**config.mk**
```make
export PLATFORM = ihp-sg13g2
export DESIGN_NAME = grey_1000_display
export DESIGN_NICKNAME = d
export VERILOG_FILES = /design/src/rtl/grey_1000_display.sv
export SDC_FILE = /design/constraint.sdc
export NUM_CORES = 1
export LEC_CHECK = 0
export ABC_AREA = 1
export BUFFER_PORTS_ARGS = -buffer_cell sg13g2_buf_2
export CORE_UTILIZATION = 63
export DETAILED_ROUTE_END_ITERATION = 10
export HOLD_SLACK_MARGIN = 0.15
export PLACE_DENSITY = 0.85
export SETUP_SLACK_MARGIN = 0.15
export SYNTH_ARGS = -nofsm -noshare
export SYNTH_HDL_FRONTEND = slang
export SYNTH_SLANG_ARGS = --single-unit
```
**constraint.sdc**
```tcl
create_clock -name i_clk -period 2.8 [get_ports i_clk]
set_clock_uncertainty 0.2 [all_clocks]
set_input_delay 0.28 -clock i_clk [delete_from_list [all_inputs] [get_ports i_clk]]
set_output_delay 0.28 -clock i_clk [all_outputs]
set_load 0.01 [all_outputs]
```
**src/rtl/grey_1000_display.sv**
```systemverilog
// Three-digit Johnson-code decade display driver.
// Resynchronises the ripple-clocked digit codes, filters inter-digit skew,
// decodes each digit and scans a common-bus seven-segment display.
module grey_1000_display #(
    parameter int unsigned SCAN_DIV = 1024,
    parameter bit          BLANK_LZ = 1'b1
) (
    input  logic       i_clk,
    input  logic       i_rst,
    input  logic [4:0] i_100,
    input  logic [4:0] i_010,
    input  logic [4:0] i_001,
    output logic [6:0] o_seg,
    output logic [2:0] o_dig,
    output logic       o_err
);

    localparam int unsigned CNT_W = (SCAN_DIV > 1) ? $clog2(SCAN_DIV) : 1;

    typedef enum logic [1:0] {
        DIG_U = 2'd0,
        DIG_T = 2'd1,
        DIG_H = 2'd2
    } dig_t;

    logic [14:0]      r_s1, r_s2, r_s3, r_hold;
    logic [CNT_W-1:0] r_cnt, w_cnt_nxt;
    dig_t             r_idx, w_idx_nxt;
    logic [6:0]       r_seg, w_seg_cur;
    logic [2:0]       r_dig, w_dig_cur;
    logic             r_err;
    logic [4:0]       w_h, w_t, w_u;
    logic             w_blank_h, w_blank_t, w_err;

    // {invalid, value}: only the ten Johnson codes are legal
    function automatic logic [4:0] f_dec(input logic [4:0] c);
        case (c)
            5'b00000: f_dec = 5'd0;
            5'b00001: f_dec = 5'd1;
            5'b00011: f_dec = 5'd2;
            5'b00111: f_dec = 5'd3;
            5'b01111: f_dec = 5'd4;
            5'b11111: f_dec = 5'd5;
            5'b11110: f_dec = 5'd6;
            5'b11100: f_dec = 5'd7;
            5'b11000: f_dec = 5'd8;
            5'b10000: f_dec = 5'd9;
            default:  f_dec = 5'b1_0000;
        endcase
    endfunction

    // Segment pattern {g,f,e,d,c,b,a}; invalid shows 'E'
    function automatic logic [6:0] f_seg(input logic [4:0] d);
        if (d[4]) begin
            f_seg = 7'h79;
        end else begin
            case (d[3:0])
                4'd0:    f_seg = 7'h3F;
                4'd1:    f_seg = 7'h06;
                4'd2:    f_seg = 7'h5B;
                4'd3:    f_seg = 7'h4F;
                4'd4:    f_seg = 7'h66;
                4'd5:    f_seg = 7'h6D;
                4'd6:    f_seg = 7'h7D;
                4'd7:    f_seg = 7'h07;
                4'd8:    f_seg = 7'h7F;
                default: f_seg = 7'h6F;
            endcase
        end
    endfunction

    // Two-flop synchroniser plus compare copy; hold only accepts a word seen
    // identically on two consecutive cycles, so one-cycle ripple never lands
    always_ff @(posedge i_clk or negedge i_rst) begin
        if (!i_rst) begin
            r_s1   <= '0;
            r_s2   <= '0;
            r_s3   <= '0;
            r_hold <= '0;
        end else begin
            r_s1 <= {i_100, i_010, i_001};
            r_s2 <= r_s1;
            r_s3 <= r_s2;
            if (r_s2 == r_s3) begin
                r_hold <= r_s2;
            end
        end
    end

    // Decode held digits and work out leading-zero blanking
    always_comb begin
        w_h       = f_dec(r_hold[14:10]);
        w_t       = f_dec(r_hold[9:5]);
        w_u       = f_dec(r_hold[4:0]);
        w_blank_h = BLANK_LZ && !w_h[4] && (w_h[3:0] == 4'd0);
        w_blank_t = w_blank_h && !w_t[4] && (w_t[3:0] == 4'd0);
        w_err     = w_h[4] | w_t[4] | w_u[4];
    end

    // Scan state register: dwell counter and selected digit
    always_ff @(posedge i_clk or negedge i_rst) begin
        if (!i_rst) begin
            r_cnt <= '0;
            r_idx <= DIG_U;
        end else begin
            r_cnt <= w_cnt_nxt;
            r_idx <= w_idx_nxt;
        end
    end

    // Next scan state and the enable/pattern for the currently selected digit
    always_comb begin
        w_cnt_nxt = r_cnt + 1'b1;
        w_idx_nxt = r_idx;
        w_dig_cur = 3'b001;
        w_seg_cur = f_seg(w_u);
        if (r_cnt == CNT_W'(SCAN_DIV - 1)) begin
            w_cnt_nxt = '0;
            case (r_idx)
                DIG_U:   w_idx_nxt = DIG_T;
                DIG_T:   w_idx_nxt = DIG_H;
                default: w_idx_nxt = DIG_U;
            endcase
        end
        case (r_idx)
            DIG_T: begin
                w_dig_cur = 3'b010;
                w_seg_cur = w_blank_t ? 7'h00 : f_seg(w_t);
            end
            DIG_H: begin
                w_dig_cur = 3'b100;
                w_seg_cur = w_blank_h ? 7'h00 : f_seg(w_h);
            end
            default: ;
        endcase
    end

    // Output registers; digit enable and segments taken from the same index
    always_ff @(posedge i_clk or negedge i_rst) begin
        if (!i_rst) begin
            r_seg <= '0;
            r_dig <= '0;
            r_err <= 1'b0;
        end else begin
            r_seg <= w_seg_cur;
            r_dig <= w_dig_cur;
            r_err <= w_err;
        end
    end

    assign o_seg = r_seg;
    assign o_dig = r_dig;
    assign o_err = r_err;

endmodule

```
# Yosys cells after proc, flatten, opt, wreduce, memory -nomap -nowiden
# Memories as Yosys holds them, arrays and structs flattened.
# Index checks and enable logic that the tools add are counted.
word_totals:
  register_bits: 83
  mem_bits_ro: 816
  mem_count: 6
memory_table:
  columns: ["name", "words", "word_bits", "read_ports", "rd_ports_with_merged_regs", "write_ports", "line_no", "rtl"]
  rows:
  - ["(name not given)", 32, 5, 1, 0, 0, "37", "case (c)"]
  - ["(name not given)", 32, 5, 1, 0, 0, "37", null]
  - ["(name not given)", 32, 5, 1, 0, 0, "37", null]
  - ["(name not given)", 16, 7, 1, 0, 0, "57", "case (d[3:0])"]
  - ["(name not given)", 16, 7, 1, 0, 0, "57", null]
  - ["(name not given)", 16, 7, 1, 0, 0, "57", null]
classes:
  add_sub_neg: 1
  eq_ne: 4
  n_mux: 9
  bitwise: 2
  reduce_logical: 8
op_table:
  columns: ["operator", "count"]
  rows:
  - ["$mux 7", 5]
  - ["$eq 15x15->1", 1]
  - ["$pmux 7 s2", 1]
  - ["$add 10x1->10 const B", 1]
  - ["$eq 10x10->1 const B", 1]
  - ["$mux 10", 1]
  - ["$logic_not 4->1", 2]
  - ["$pmux 3 s2", 1]
  - ["$pmux 2 s2", 1]
  - ["$logic_and 1x1->1", 3]
  - ["$eq 2x1->1 const B", 1]
  - ["$eq 2x2->1 const B", 1]
  - ["$logic_not 1->1", 2]
  - ["$logic_not 2->1", 1]
  - ["$or 1x1->1", 2]

# Logic depth before layout (Yosys ltp)
# Gate-level depths: netlist (run 1).
# An unclocked memory read counts as a cell.
logic_depth:
  word_depth: 7
  mapped_depth: 11
  ltp_nobuf: 11

# Least setup slack after synthesis (run 1)
# OpenSTA, ideal clock, no wires.
synth_timing:
  path_type: "reg2reg"
  start: "register r_cnt[0]"
  end: "register r_idx[1]"
  arrival_ps: 988
  required_ps: 2473
  slack_ps: 1485
  path_stages_with_launch: 10
  period_less_slack_ps: 1315
  path_cell_list: "dfrbpq_1 -> nand3_1 -> nor2b_2 -> nand3_1 -> nor2b_2 -> nand2_2 -> nor2_2 -> and2_2 -> nand2_1 -> o21ai_1"
synth_between:
  elab_chain_len: 1
synth_rtl:
  columns: ["item", "line_no", "rtl"]
  rows:
  - ["from (decl)", "27", "logic [CNT_W-1:0] r_cnt, w_cnt_nxt;"]
  - ["from (signal assigned)", "106", "r_cnt <= w_cnt_nxt;"]
  - ["$eq 10x10->1", "117", "if (r_cnt == CNT_W'(SCAN_DIV - 1)) begin"]
  - ["to (signal assigned)", "107", "r_idx <= w_idx_nxt;"]
  - ["to (decl)", "28", "dig_t r_idx, w_idx_nxt;"]
# No other way between the ends.
# A chain may end at the register's enable or synchronous reset.

# Worst setup path after layout (run 1)
layout_timing:
  start: "register r_cnt[0]"
  end: "register r_cnt[8]"
layout_between:
  elab_chain_len: 2
layout_rtl:
  columns: ["item", "line_no"]
  rows:
  - ["$add 10x1->10 or $eq 10x10->1 (tied branches)", "113, 117"]
  - ["$mux 10 (*)", "117"]
  - ["via w_cnt_nxt[8]", "27"]
# The timed path passes the listed nets; every way through them passes the cells marked *.

==> results of run 1 <==
==> routing by layer <==
metal	up-vias	wire, µm	global-route usage
Metal2	1392	6790	0.276
Metal3	145	4720	0.134
Metal5	-	0	0
Metal4	0	916	0.00636
Metal1	1488	-	-
==> sequential cells by signal (all words and copies together) (netlist names) <==
signal  cells
r_s1       15
o_err       1
r_cnt      10
o_dig       3
r_idx       2
o_seg       7
r_s2       15
r_hold     15
r_s3       15
==> cells in the mapped netlist (all sizes together) <==
cell type	n
dfrbpq	83
nand2	63
nor2	62
inv	42
a21oi	31
nand3	18
xnor2	15
nor2b	11
xor2	9
o21ai	8
nand2b	7
nor3	6
nand4	4
buf	3
and2	2
nor4	2
a22oi	1
==> cell type report <==
class / count / share of cell area
clock inverter: 13 / 0.00848
inverter: 42 / 0.0276
multi-input combinational: 239 / 0.253
timing repair buffer: 111 / 0.177
clock buffer: 17 / 0.0470
sequential: 83 / 0.487
==> kinds of logic (layout without fill, tap and decap cells) <==
group,after synthesis,in the layout
AND/OR/NAND/NOR,175,175
flip-flops,83,83
buffers and inverters,45,183
AO/OA/AOI/OAI,40,40
XOR/XNOR,24,24
==> what timing repair did <==
| action | 4_1_cts | 5_1_grt |
|---|---|---|
| resized for setup | 0 | 0 |
| hold endpoints to repair | 78 | 0 |
| hold buffers | 68 | 0 |
==> cell usage in the layout, fill, tap and decap left out, types with 16 or more instances in the layout <==
master and count:
dfrbpq_1 83, inv_1 54, nor2_1 59, nand2_1 62, buf_2 28, nand3_1 18, a21oi_1 30, buf_8 16
dlygate4sd3_1 68
==> through the flow <==
| step | std cells | hold WS (ns) | worst slack (ns) |
|---|---|---|---|
| after floorplan | 367 | -0.0164 | 1.49 |
| after global placement | 407 | -0.0159 | 1.36 |
| after detailed placement | 407 | -0.0158 | 1.30 |
| after CTS | 505 | 0.150 | 1.14 |
| after global routing | 505 | 0.167 | 0.843 |
| final | 505 | 0.167 | 0.991 |
==> path summary, 6_finish.rpt <==
path                            end  slack [ns]
hold / removal             r_cnt[4]        0.17
max in group asynchronous  r_s3[13]        1.24
setup reg to reg           r_cnt[8]        0.99
min in group asynchronous  r_cnt[0]        0.34
hold reg to reg            r_cnt[4]        0.17
setup / recovery           r_cnt[8]        0.99
==> where the power goes <==
group	total (W)	internal (W)	switching, W
Sequential	0.00161	0.00160	0.0000114
Combinational	0.0000924	0.0000545	0.0000378
Clock	0.000765	0.000445	0.000320
==> critical path, delay by kind of cell (launching register included) <==
kind                   cells  cell delay (ns)
XOR/XNOR                   1             0.10
buffers and inverters      1             0.37
flip-flops                 1             0.23
AND/OR/NAND/NOR            5             0.79
==> run_results.csv, run 1 <==
group,metric,value,unit
critical_path,cp.arrival,1.83,ns
timing,setup_tns,0,ns
synthesis,syn-cell-area,6430,µm²
critical_path,crit_required,2.82,ns
timing,maxSlewHeadroom,0.895,
worst_hold_path,worstHoldStart,"r_cnt[3]",
timing,rsz0062_at_grt,"no",
synthesis,syn_avg_cell_area,17.5,µm²
critical_path,critPathLaunchType,"flop",
clock_tree,postCtsSetupBuffers,0,
synthesis,synth.distinct_cells,23,
power,p_leak,179,nW
place,gp_congestion,0.475,
clock_tree,clock_path_buffers,2,
detailed_routing,ant_nets,0,
layout,finish.instance_area,8350,µm²
detailed_routing,drt_pass1_iterations,4,
detailed_routing,wl_per_cell,24.6,µm
detailed_routing,drtIter0Drc,269,
die,io_pins,28,
timing,period_needed,1.81,ns
timing,fmax,553,MHz
place,placed_area,6770,µm²
layout,regArea,4070,µm²
timing,slew_viol_final,0,
layout,fin_util,0.847,
clock_tree,cts_root_buf,"buf_4",
synthesis,synth-simple-area-share,0.217,
synthesis,synth_cells,367,
critical_path,crit_fanout,4,
clock_tree,h-tree-depth,4,
timing,min_period_over_period,0.646,
critical_path,critical_path_class,"reg -> reg",
layout,multiInputGateArea,2110,µm²
detailed_routing,avgViaCountPerCell,5.99,
global_routing,grt_antenna_before_repair,0,
global_routing,grt.total_usage,0.0997,
power,vdd_drop_max,3.00,mV
synthesis,ys_warn_count,1,
critical_path,worstRegToRegCells,7,
layout,nets,511,
die,fp.dieW,136,µm
critical_path,crit_chain,"nand3_1 > nor2b_2 > nand3_1 > nor2b_2 > nand2_2 > xnor2_1 > dlygate4sd3_1",
die,die_h,136,µm
synthesis,synth_xor_xnor_area_share,0.0542,
place,dpl.hpwl,6.06,mm
die,initial_core_util,0.652,
synthesis,yosysTopAreaCell,"dfrbpq_1",
timing,worst_pin_slew,0.263,ns
outcome,status,"finished with violations",
critical_path,reg2reg_from,"r_cnt[0]",
clock_tree,clock_latency,0.33,ns
synthesis,synth-seq-area-share,0.632,
detailed_routing,drc,0,
power,finalPower,0.00246,W
global_routing,grt_pass1_vias,3085,
critical_path,slowest_delay,0.37,ns
synthesis,synth_comb_area_leader,"simple AND/OR/NAND/NOR gates",
global_routing,grt_first_pass_wirelength,20.2,mm
clock_tree,clk_pin_slew_worst_paths,0.04,ns
die,die_area,18500,µm²
worst_hold_path,min_path_type,"reg -> reg",
die,taps,0,
synthesis,synth_mux_area_frac,0,
layout,drive_gt1_frac,0.107,
critical_path,startpoint,"r_cnt[0]",
global_routing,grt_max_degree,17,
clock_tree,cts_tree,"built",
synthesis,ys_ff_latch,83,
timing,hold_viol,0,
critical_path,cp_slowest_cell,"dlygate4sd3_1",
outcome,violations,"fanout limit",
layout,area_delta_synth_final,29.8,%
place,portBuffers,27,
synthesis,yosysTopAreaCellShare,0.632,
flow_run,drv_cap,0,
layout,fillers,281,
synthesis,synthTopCellsByArea,"dfrbpq_1 (63%), nand2_1 (7.0%), nor2_1 (6.7%)",
synthesis,syn_nets,384,
clock_tree,cts.sinks,83,
clock_tree,cts_buffers,17,
worst_hold_path,hold_path_depth,2,
detailed_routing,route.vias.total,3025,
die,rows,26,
power,p_per_area,295,nW/µm²
global_routing,overflow,0,
die,core,9860,µm²
timing,drv_fanout,1,
synthesis,synth-compound-area-share,0.0575,
critical_path,worst_setup_path_end_kind,"flop",
detailed_routing,routed_wl,12.4,mm
layout,diodes,0,
timing,setup_viol,0,
(Power assumes the default switching activity.)
==> run 2, diff against run 1 <==
--- a/config.mk
+++ b/config.mk
@@ -7,10 +7,10 @@
 export LEC_CHECK = 0
 export ABC_AREA = 1
 export BUFFER_PORTS_ARGS = -buffer_cell sg13g2_buf_2
-export CORE_UTILIZATION = 63
+export CORE_UTILIZATION = 53
 export DETAILED_ROUTE_END_ITERATION = 10
 export HOLD_SLACK_MARGIN = 0.15
-export PLACE_DENSITY = 0.85
+export PLACE_DENSITY = 0.76
 export SETUP_SLACK_MARGIN = 0.15
 export SYNTH_ARGS = -nofsm -noshare
 export SYNTH_HDL_FRONTEND = slang
==> constraint.sdc (replaced) <==
create_clock -name i_clk -period 1.5 [get_ports i_clk]
set_clock_uncertainty 0.2 [all_clocks]
set_input_delay 0.15 -clock i_clk [delete_from_list [all_inputs] [get_ports i_clk]]
set_output_delay 0.15 -clock i_clk [all_outputs]
set_load 0.01 [all_outputs]
==> run_results.csv, run 2 (same netlist as run 1, synthesis figures left out) <==
group,metric,value,unit
outcome,status,"finished with violations",
outcome,violations,"fanout limit",
critical_path,cp.arrival,1.47,ns
critical_path,crit_chain,"buf_8 > nand3_1 > nor3_2 > nor2_2 > buf_1 > nand2_2 > nand3_1 > nand2_1 > nand2_2 > nand3_1",
detailed_routing,avgViaCountPerCell,5.87,
global_routing,grt_pass1_vias,2970,
worst_hold_path,min_path_type,"reg -> reg",
power,p_sw_frac,0.153,
clock_tree,cts_root_buf,"buf_4",
detailed_routing,route.vias.total,3261,
global_routing,gr-usage-metal4,0.00369,
layout,area_delta_synth_final,44.2,%
critical_path,worstRegToRegCells,10,
layout,nets,562,
clock_tree,clock_latency,0.34,ns
power,p_per_area,502,nW/µm²
clock_tree,cts.sinks,83,
layout,final_cell_mix,"dlygate4sd3_1 (76), dfrbpq_1 (63), inv_1 (48), nand2_1 (47), buf_1 (43)",
global_routing,overflow,0,
die,die_h,145,µm
critical_path,slowest_delay,0.22,ns
timing,drv_fanout,1,
critical_path,crit_required,1.51,ns
flow_run,drv_cap,0,
timing,hold_viol,0,
power,clockPowerShare,0.310,
clock_tree,clock_path_buffers,2,
timing,fmax,688,MHz
timing,maxSlewHeadroom,0.908,
global_routing,metal3_usage,0.104,
detailed_routing,routed_wl,13.2,mm
critical_path,critical_path_class,"reg -> reg",
detailed_routing,ant_nets,0,
layout,drive_gt1_frac,0.266,
place,dpl.hpwl,6.37,mm
place,portBuffers,27,
critical_path,crit_fanout,3,
timing,worst_pin_slew,0.231,ns
place,gp_congestion,0.479,
layout,fillers,400,
die,initial_core_util,0.555,
critical_path,worst_setup_path_end_kind,"flop",
layout,layout_commonest_cell,"dlygate4sd3_1",
detailed_routing,drtIter0Drc,207,
global_routing,grt_busiest_layer,"Metal2",
detailed_routing,drt_pass1_iterations,4,
global_routing,grt_first_pass_wirelength,18.5,mm
timing,setup_viol,0,
global_routing,grt_max_degree,17,
place,placed_area,6830,µm²
timing,rsz0062_at_grt,"yes",
clock_tree,cts_buffers,17,
timing,slew_viol_final,0,
global_routing,grt.total_usage,0.0778,
power,p_leak,238,nW
worst_hold_path,hold_path_depth,2,
detailed_routing,wl_per_cell,23.7,µm
power,power.switching,0.000710,W
layout,diodes,0,
critical_path,crit_path_frequent_cell,"nand3_1",
power,p_comb_frac,0.044,
power,internal-power,0.00394,W
die,core,11600,µm²
clock_tree,cts_tree,"built",
critical_path,cp_slowest_cell,"dfrbpq_2",
detailed_routing,drc,0,
layout,finish.instance_area,9270,µm²
power,p_seq_frac,0.646,
die,io_pins,28,
timing,min_period_over_period,0.968,
power,finalPower,0.00465,W
power,vdd_drop_max,6.91,mV
die,taps,0,
timing,period_needed,1.45,ns
critical_path,critPathLaunchType,"flop",
global_routing,metal2_usage,0.219,
die,die_area,21100,µm²
global_routing,grt_antenna_before_repair,0,
die,rows,28,
die,fp.dieW,145,µm
clock_tree,clk_pin_slew_worst_paths,0.04,ns
clock_tree,h-tree-depth,4,
## run 2: path summary, 6_finish.rpt
kind / slack (ns) / from / endpoint
max reg2reg: 0.05 / r_hold[14] / o_seg[3]
min: 0.14 / r_hold[2] / r_hold[2]
min reg2reg: 0.14 / r_hold[2] / r_hold[2]
max in group asynchronous: 0.43 / i_rst / r_s3[14]
max: 0.05 / r_hold[14] / o_seg[3]
min in group asynchronous: 0.30 / i_rst / r_idx[0]
## run 2: per-layer routing
metal,vias to the layer above,routed length [µm]
Metal1,1599,-
Metal5,-,1
Metal3,127,4790
Metal2,1533,7460
Metal4,2,915
## run 2: power groups by stage
stage | Combinational [W] | Sequential, W | Clock (W)
floorplan | 0.0000301 | 0.00302 | 0
global placement | 0.0000847 | 0.00302 | 0
detailed placement | 0.0000874 | 0.00302 | 0
CTS | 0.000186 | 0.00300 | 0.00143
global route | 0.000221 | 0.00301 | 0.00155
finish | 0.000205 | 0.00301 | 0.00144
## run 2: cell type report
cell class              instances  area, µm²  area share
flip-flops and latches         83       4100       0.442
inverters                      42        249      0.0268
multi-input cells             239       2350       0.254
clock inverters                13       70.8     0.00763
repair buffers                162       2110       0.227
clock buffers                  17        392      0.0423
## run 2: metrics by stage
step / hold slack (ns) / cells / util / setup TNS, ns / worst slack (ns)
after floorplan: -0.0178 / 367 / - / 0 / 0.185
after global placement: -0.0164 / 413 / 0.589 / 0 / 0.0780
after detailed placement: -0.0158 / 413 / 0.589 / -0.00400 / -0.00400
after CTS: 0.150 / 532 / 0.753 / 0 / 0.151
after global routing: 0.162 / 556 / 0.801 / -0.102 / -0.0577
final: 0.144 / 556 / 0.801 / 0 / 0.0473
## run 2: worst max-delay path, delay by kind of cell (launching register included)
kind	cells	cell delay, ns
simple gates	8	0.74
buf+inv	2	0.17
flops	1	0.22
## run 2: repair_timing
item                                    in CTS  in global routing
gates resized for setup                     25                 78
hold buffers                                76                  1
setup buffers                               13                 24
endpoints found under the setup margin      22                 25
endpoints found under the hold margin      105                  1
pin swaps                                    7                 38
==> run 3, diff against run 2 <==
--- a/config.mk
+++ b/config.mk
@@ -7,10 +7,10 @@
 export LEC_CHECK = 0
 export ABC_AREA = 1
 export BUFFER_PORTS_ARGS = -buffer_cell sg13g2_buf_2
-export CORE_UTILIZATION = 53
+export CORE_UTILIZATION = 38
 export DETAILED_ROUTE_END_ITERATION = 10
 export HOLD_SLACK_MARGIN = 0.15
-export PLACE_DENSITY = 0.76
+export PLACE_DENSITY = 0.57
 export SETUP_SLACK_MARGIN = 0.15
 export SYNTH_ARGS = -nofsm -noshare
 export SYNTH_HDL_FRONTEND = slang
==> run_results.csv, run 3 (same netlist as run 1, synthesis figures left out) <==
group,metric,value,unit
outcome,status,"finished with violations",
outcome,violations,"fanout limit",
critical_path,worstRegToRegCells,11,
critical_path,worst-path-buf-inv,1,
timing,fmax,740,MHz
critical_path,worst_setup_path_end_kind,"flop",
timing,hold_viol,0,
detailed_routing,wl_per_cell,19.0,µm
global_routing,grt.total_usage,0.0555,
die,die_area,27300,µm²
power,vdd_drop_max,5.44,mV
die,rows,34,
power,p_per_area,507,nW/µm²
detailed_routing,route.vias.total,2818,
clock_tree,cts_tree,"built",
global_routing,grt_first_pass_wirelength,17.3,mm
place,gp_congestion,0.469,
die,die_h,165,µm
die,core,16700,µm²
timing,rsz0062_at_grt,"yes",
detailed_routing,drt_pass1_iterations,4,
worst_hold_path,min_path_type,"reg -> reg",
clock_tree,clock_latency,0.33,ns
timing,maxSlewHeadroom,0.909,
layout,layout.cells.non_filler,545,
place,dpl.hpwl,6.32,mm
flow_run,drv_cap,0,
die,io_pins,28,
critical_path,crit_chain,"inv_2 > nor2_2 > nand2_2 > nor2_1 > nor2_1 > nand2b_1 > a21oi_1 > nor2_1 > nor2b_1 > nor2_1 > nand2_1",
clock_tree,cts_buffers,17,
detailed_routing,ant_nets,0,
detailed_routing,wl_metal2,5.92,mm
timing,slew_viol_final,0,
critical_path,critical_path_class,"reg -> reg",
critical_path,crit_path_frequent_cell,"nor2_1",
layout,nets,551,
layout,drive_gt1_frac,0.251,
critical_path,crit_fanout,4,
timing,drv_fanout,1,
critical_path,rrSetupSlack,0.15,ns
global_routing,grt_max_degree,17,
clock_tree,h-tree-depth,4,
critical_path,cp.arrival,1.36,ns
layout,final_cell_mix,"dlygate4sd3_1 (77), dfrbpq_1 (67), nand2_1 (51), inv_1 (49), nor2_1 (38)",
critical_path,cp_slowest_cell,"dfrbpq_2",
global_routing,grt_pass1_vias,3002,
critical_path,crit_required,1.51,ns
timing,setup_viol,0,
die,fp.dieW,165,µm
critical_path,cp_top_family,"simple AND/OR/NAND/NOR gates",
detailed_routing,drtIter0Drc,114,
critical_path,slowest_delay,0.21,ns
timing,period_needed,1.35,ns
layout,diodes,0,
detailed_routing,routed_wl,10.4,mm
critical_path,reg2reg_from,"r_hold[14]",
worst_hold_path,worstHoldStart,"r_s2[13]",
die,initial_core_util,0.386,
detailed_routing,wl_metal3,4.30,mm
clock_tree,clk_pin_slew_worst_paths,0.03,ns
layout,area_delta_synth_final,41.8,%
clock_tree,cts.sinks,83,
place,dp.cells,412,
clock_tree,cts_root_buf,"buf_4",
timing,setup_tns,0,ns
detailed_routing,wl_metal4,155,µm
global_routing,overflow,0,
global_routing,grt_antenna_before_repair,0,
worst_hold_path,hold_path_end,"r_hold[13]",
power,p_leak,545,nW
layout,layout_commonest_cell,"dlygate4sd3_1",
place,portBuffers,27,
critical_path,critPathLaunchType,"flop",
timing,worst_pin_slew,0.228,ns
clock_tree,clock_path_buffers,2,
detailed_routing,drc,0,
die,taps,0,
timing,min_period_over_period,0.901,
detailed_routing,avgViaCountPerCell,5.17,
worst_hold_path,hold_path_depth,2,
critical_path,r2r_end,"o_seg[5]",
==> run 3: cell type report <==
type,instances,area [µm²]
clock buffer,17,392
clock inverter,13,70.8
fill,895,7530
inverter,42,240
multi-input combinational,239,2320
sequential,83,4100
timing repair buffer,151,2000
==> run 3: worst min-delay path, stage by stage (launching register included) <==
cell	delay (ns)
dfrbpq_1	0.20
nor2_2	0.07
a21oi_1	0.03
==> run 3: repair_timing <==
item | CTS | global route
gates cloned | 0 | 0
hold buffers | 77 | 0
setup endpoints to repair | 20 | 26
pin swaps | 6 | 26
setup buffers | 13 | 13
endpoints found under the hold margin | 111 | 0
gates resized for setup | 16 | 67
==> run 3: where the power goes <==
| group | switching [W] | internal, W |
|---|---|---|
| Clock | 0.000596 | 0.000829 |
| Combinational | 0.0000673 | 0.000127 |
| Sequential | 0.0000179 | 0.00298 |
==> run 3: how the worst max path moves through the flow <==
stage                          end  cells after the start  startpoint
final                     o_seg[5]                     11  r_hold[14]
after global routing      o_seg[5]                     11  r_hold[14]
after CTS                 o_seg[0]                     10  r_hold[10]
after detailed placement  o_seg[4]                      9  r_hold[12]
after global placement    o_seg[5]                     11  r_hold[11]
after floorplan           r_idx[1]                      9    r_cnt[0]
==> run 3: metrics by stage <==
step | hold slack (ns) | total power (W) | worst slack, ns | instance area [µm²] | utilization
finish | 0.133 | 0.00462 | 0.149 | 9120 | 0.548
global route | 0.157 | 0.00478 | 0.0450 | 9120 | 0.548
CTS | 0.143 | 0.00464 | 0.143 | 8710 | 0.523
detailed placement | -0.0158 | 0.00312 | 0.0161 | 6840 | 0.411
global placement | -0.0163 | 0.00311 | 0.0371 | 6840 | 0.411
floorplan | -0.0178 | 0.00305 | 0.185 | 6430 | -
==> run 3: per-layer routing <==
metal	GRT usage	vias up	share of wire
Metal3	0.0888	36	0.41
Metal2	0.138	1207	0.57
Metal4	0	0	0.015
Metal5	0	-	0
Metal1	-	1575	-
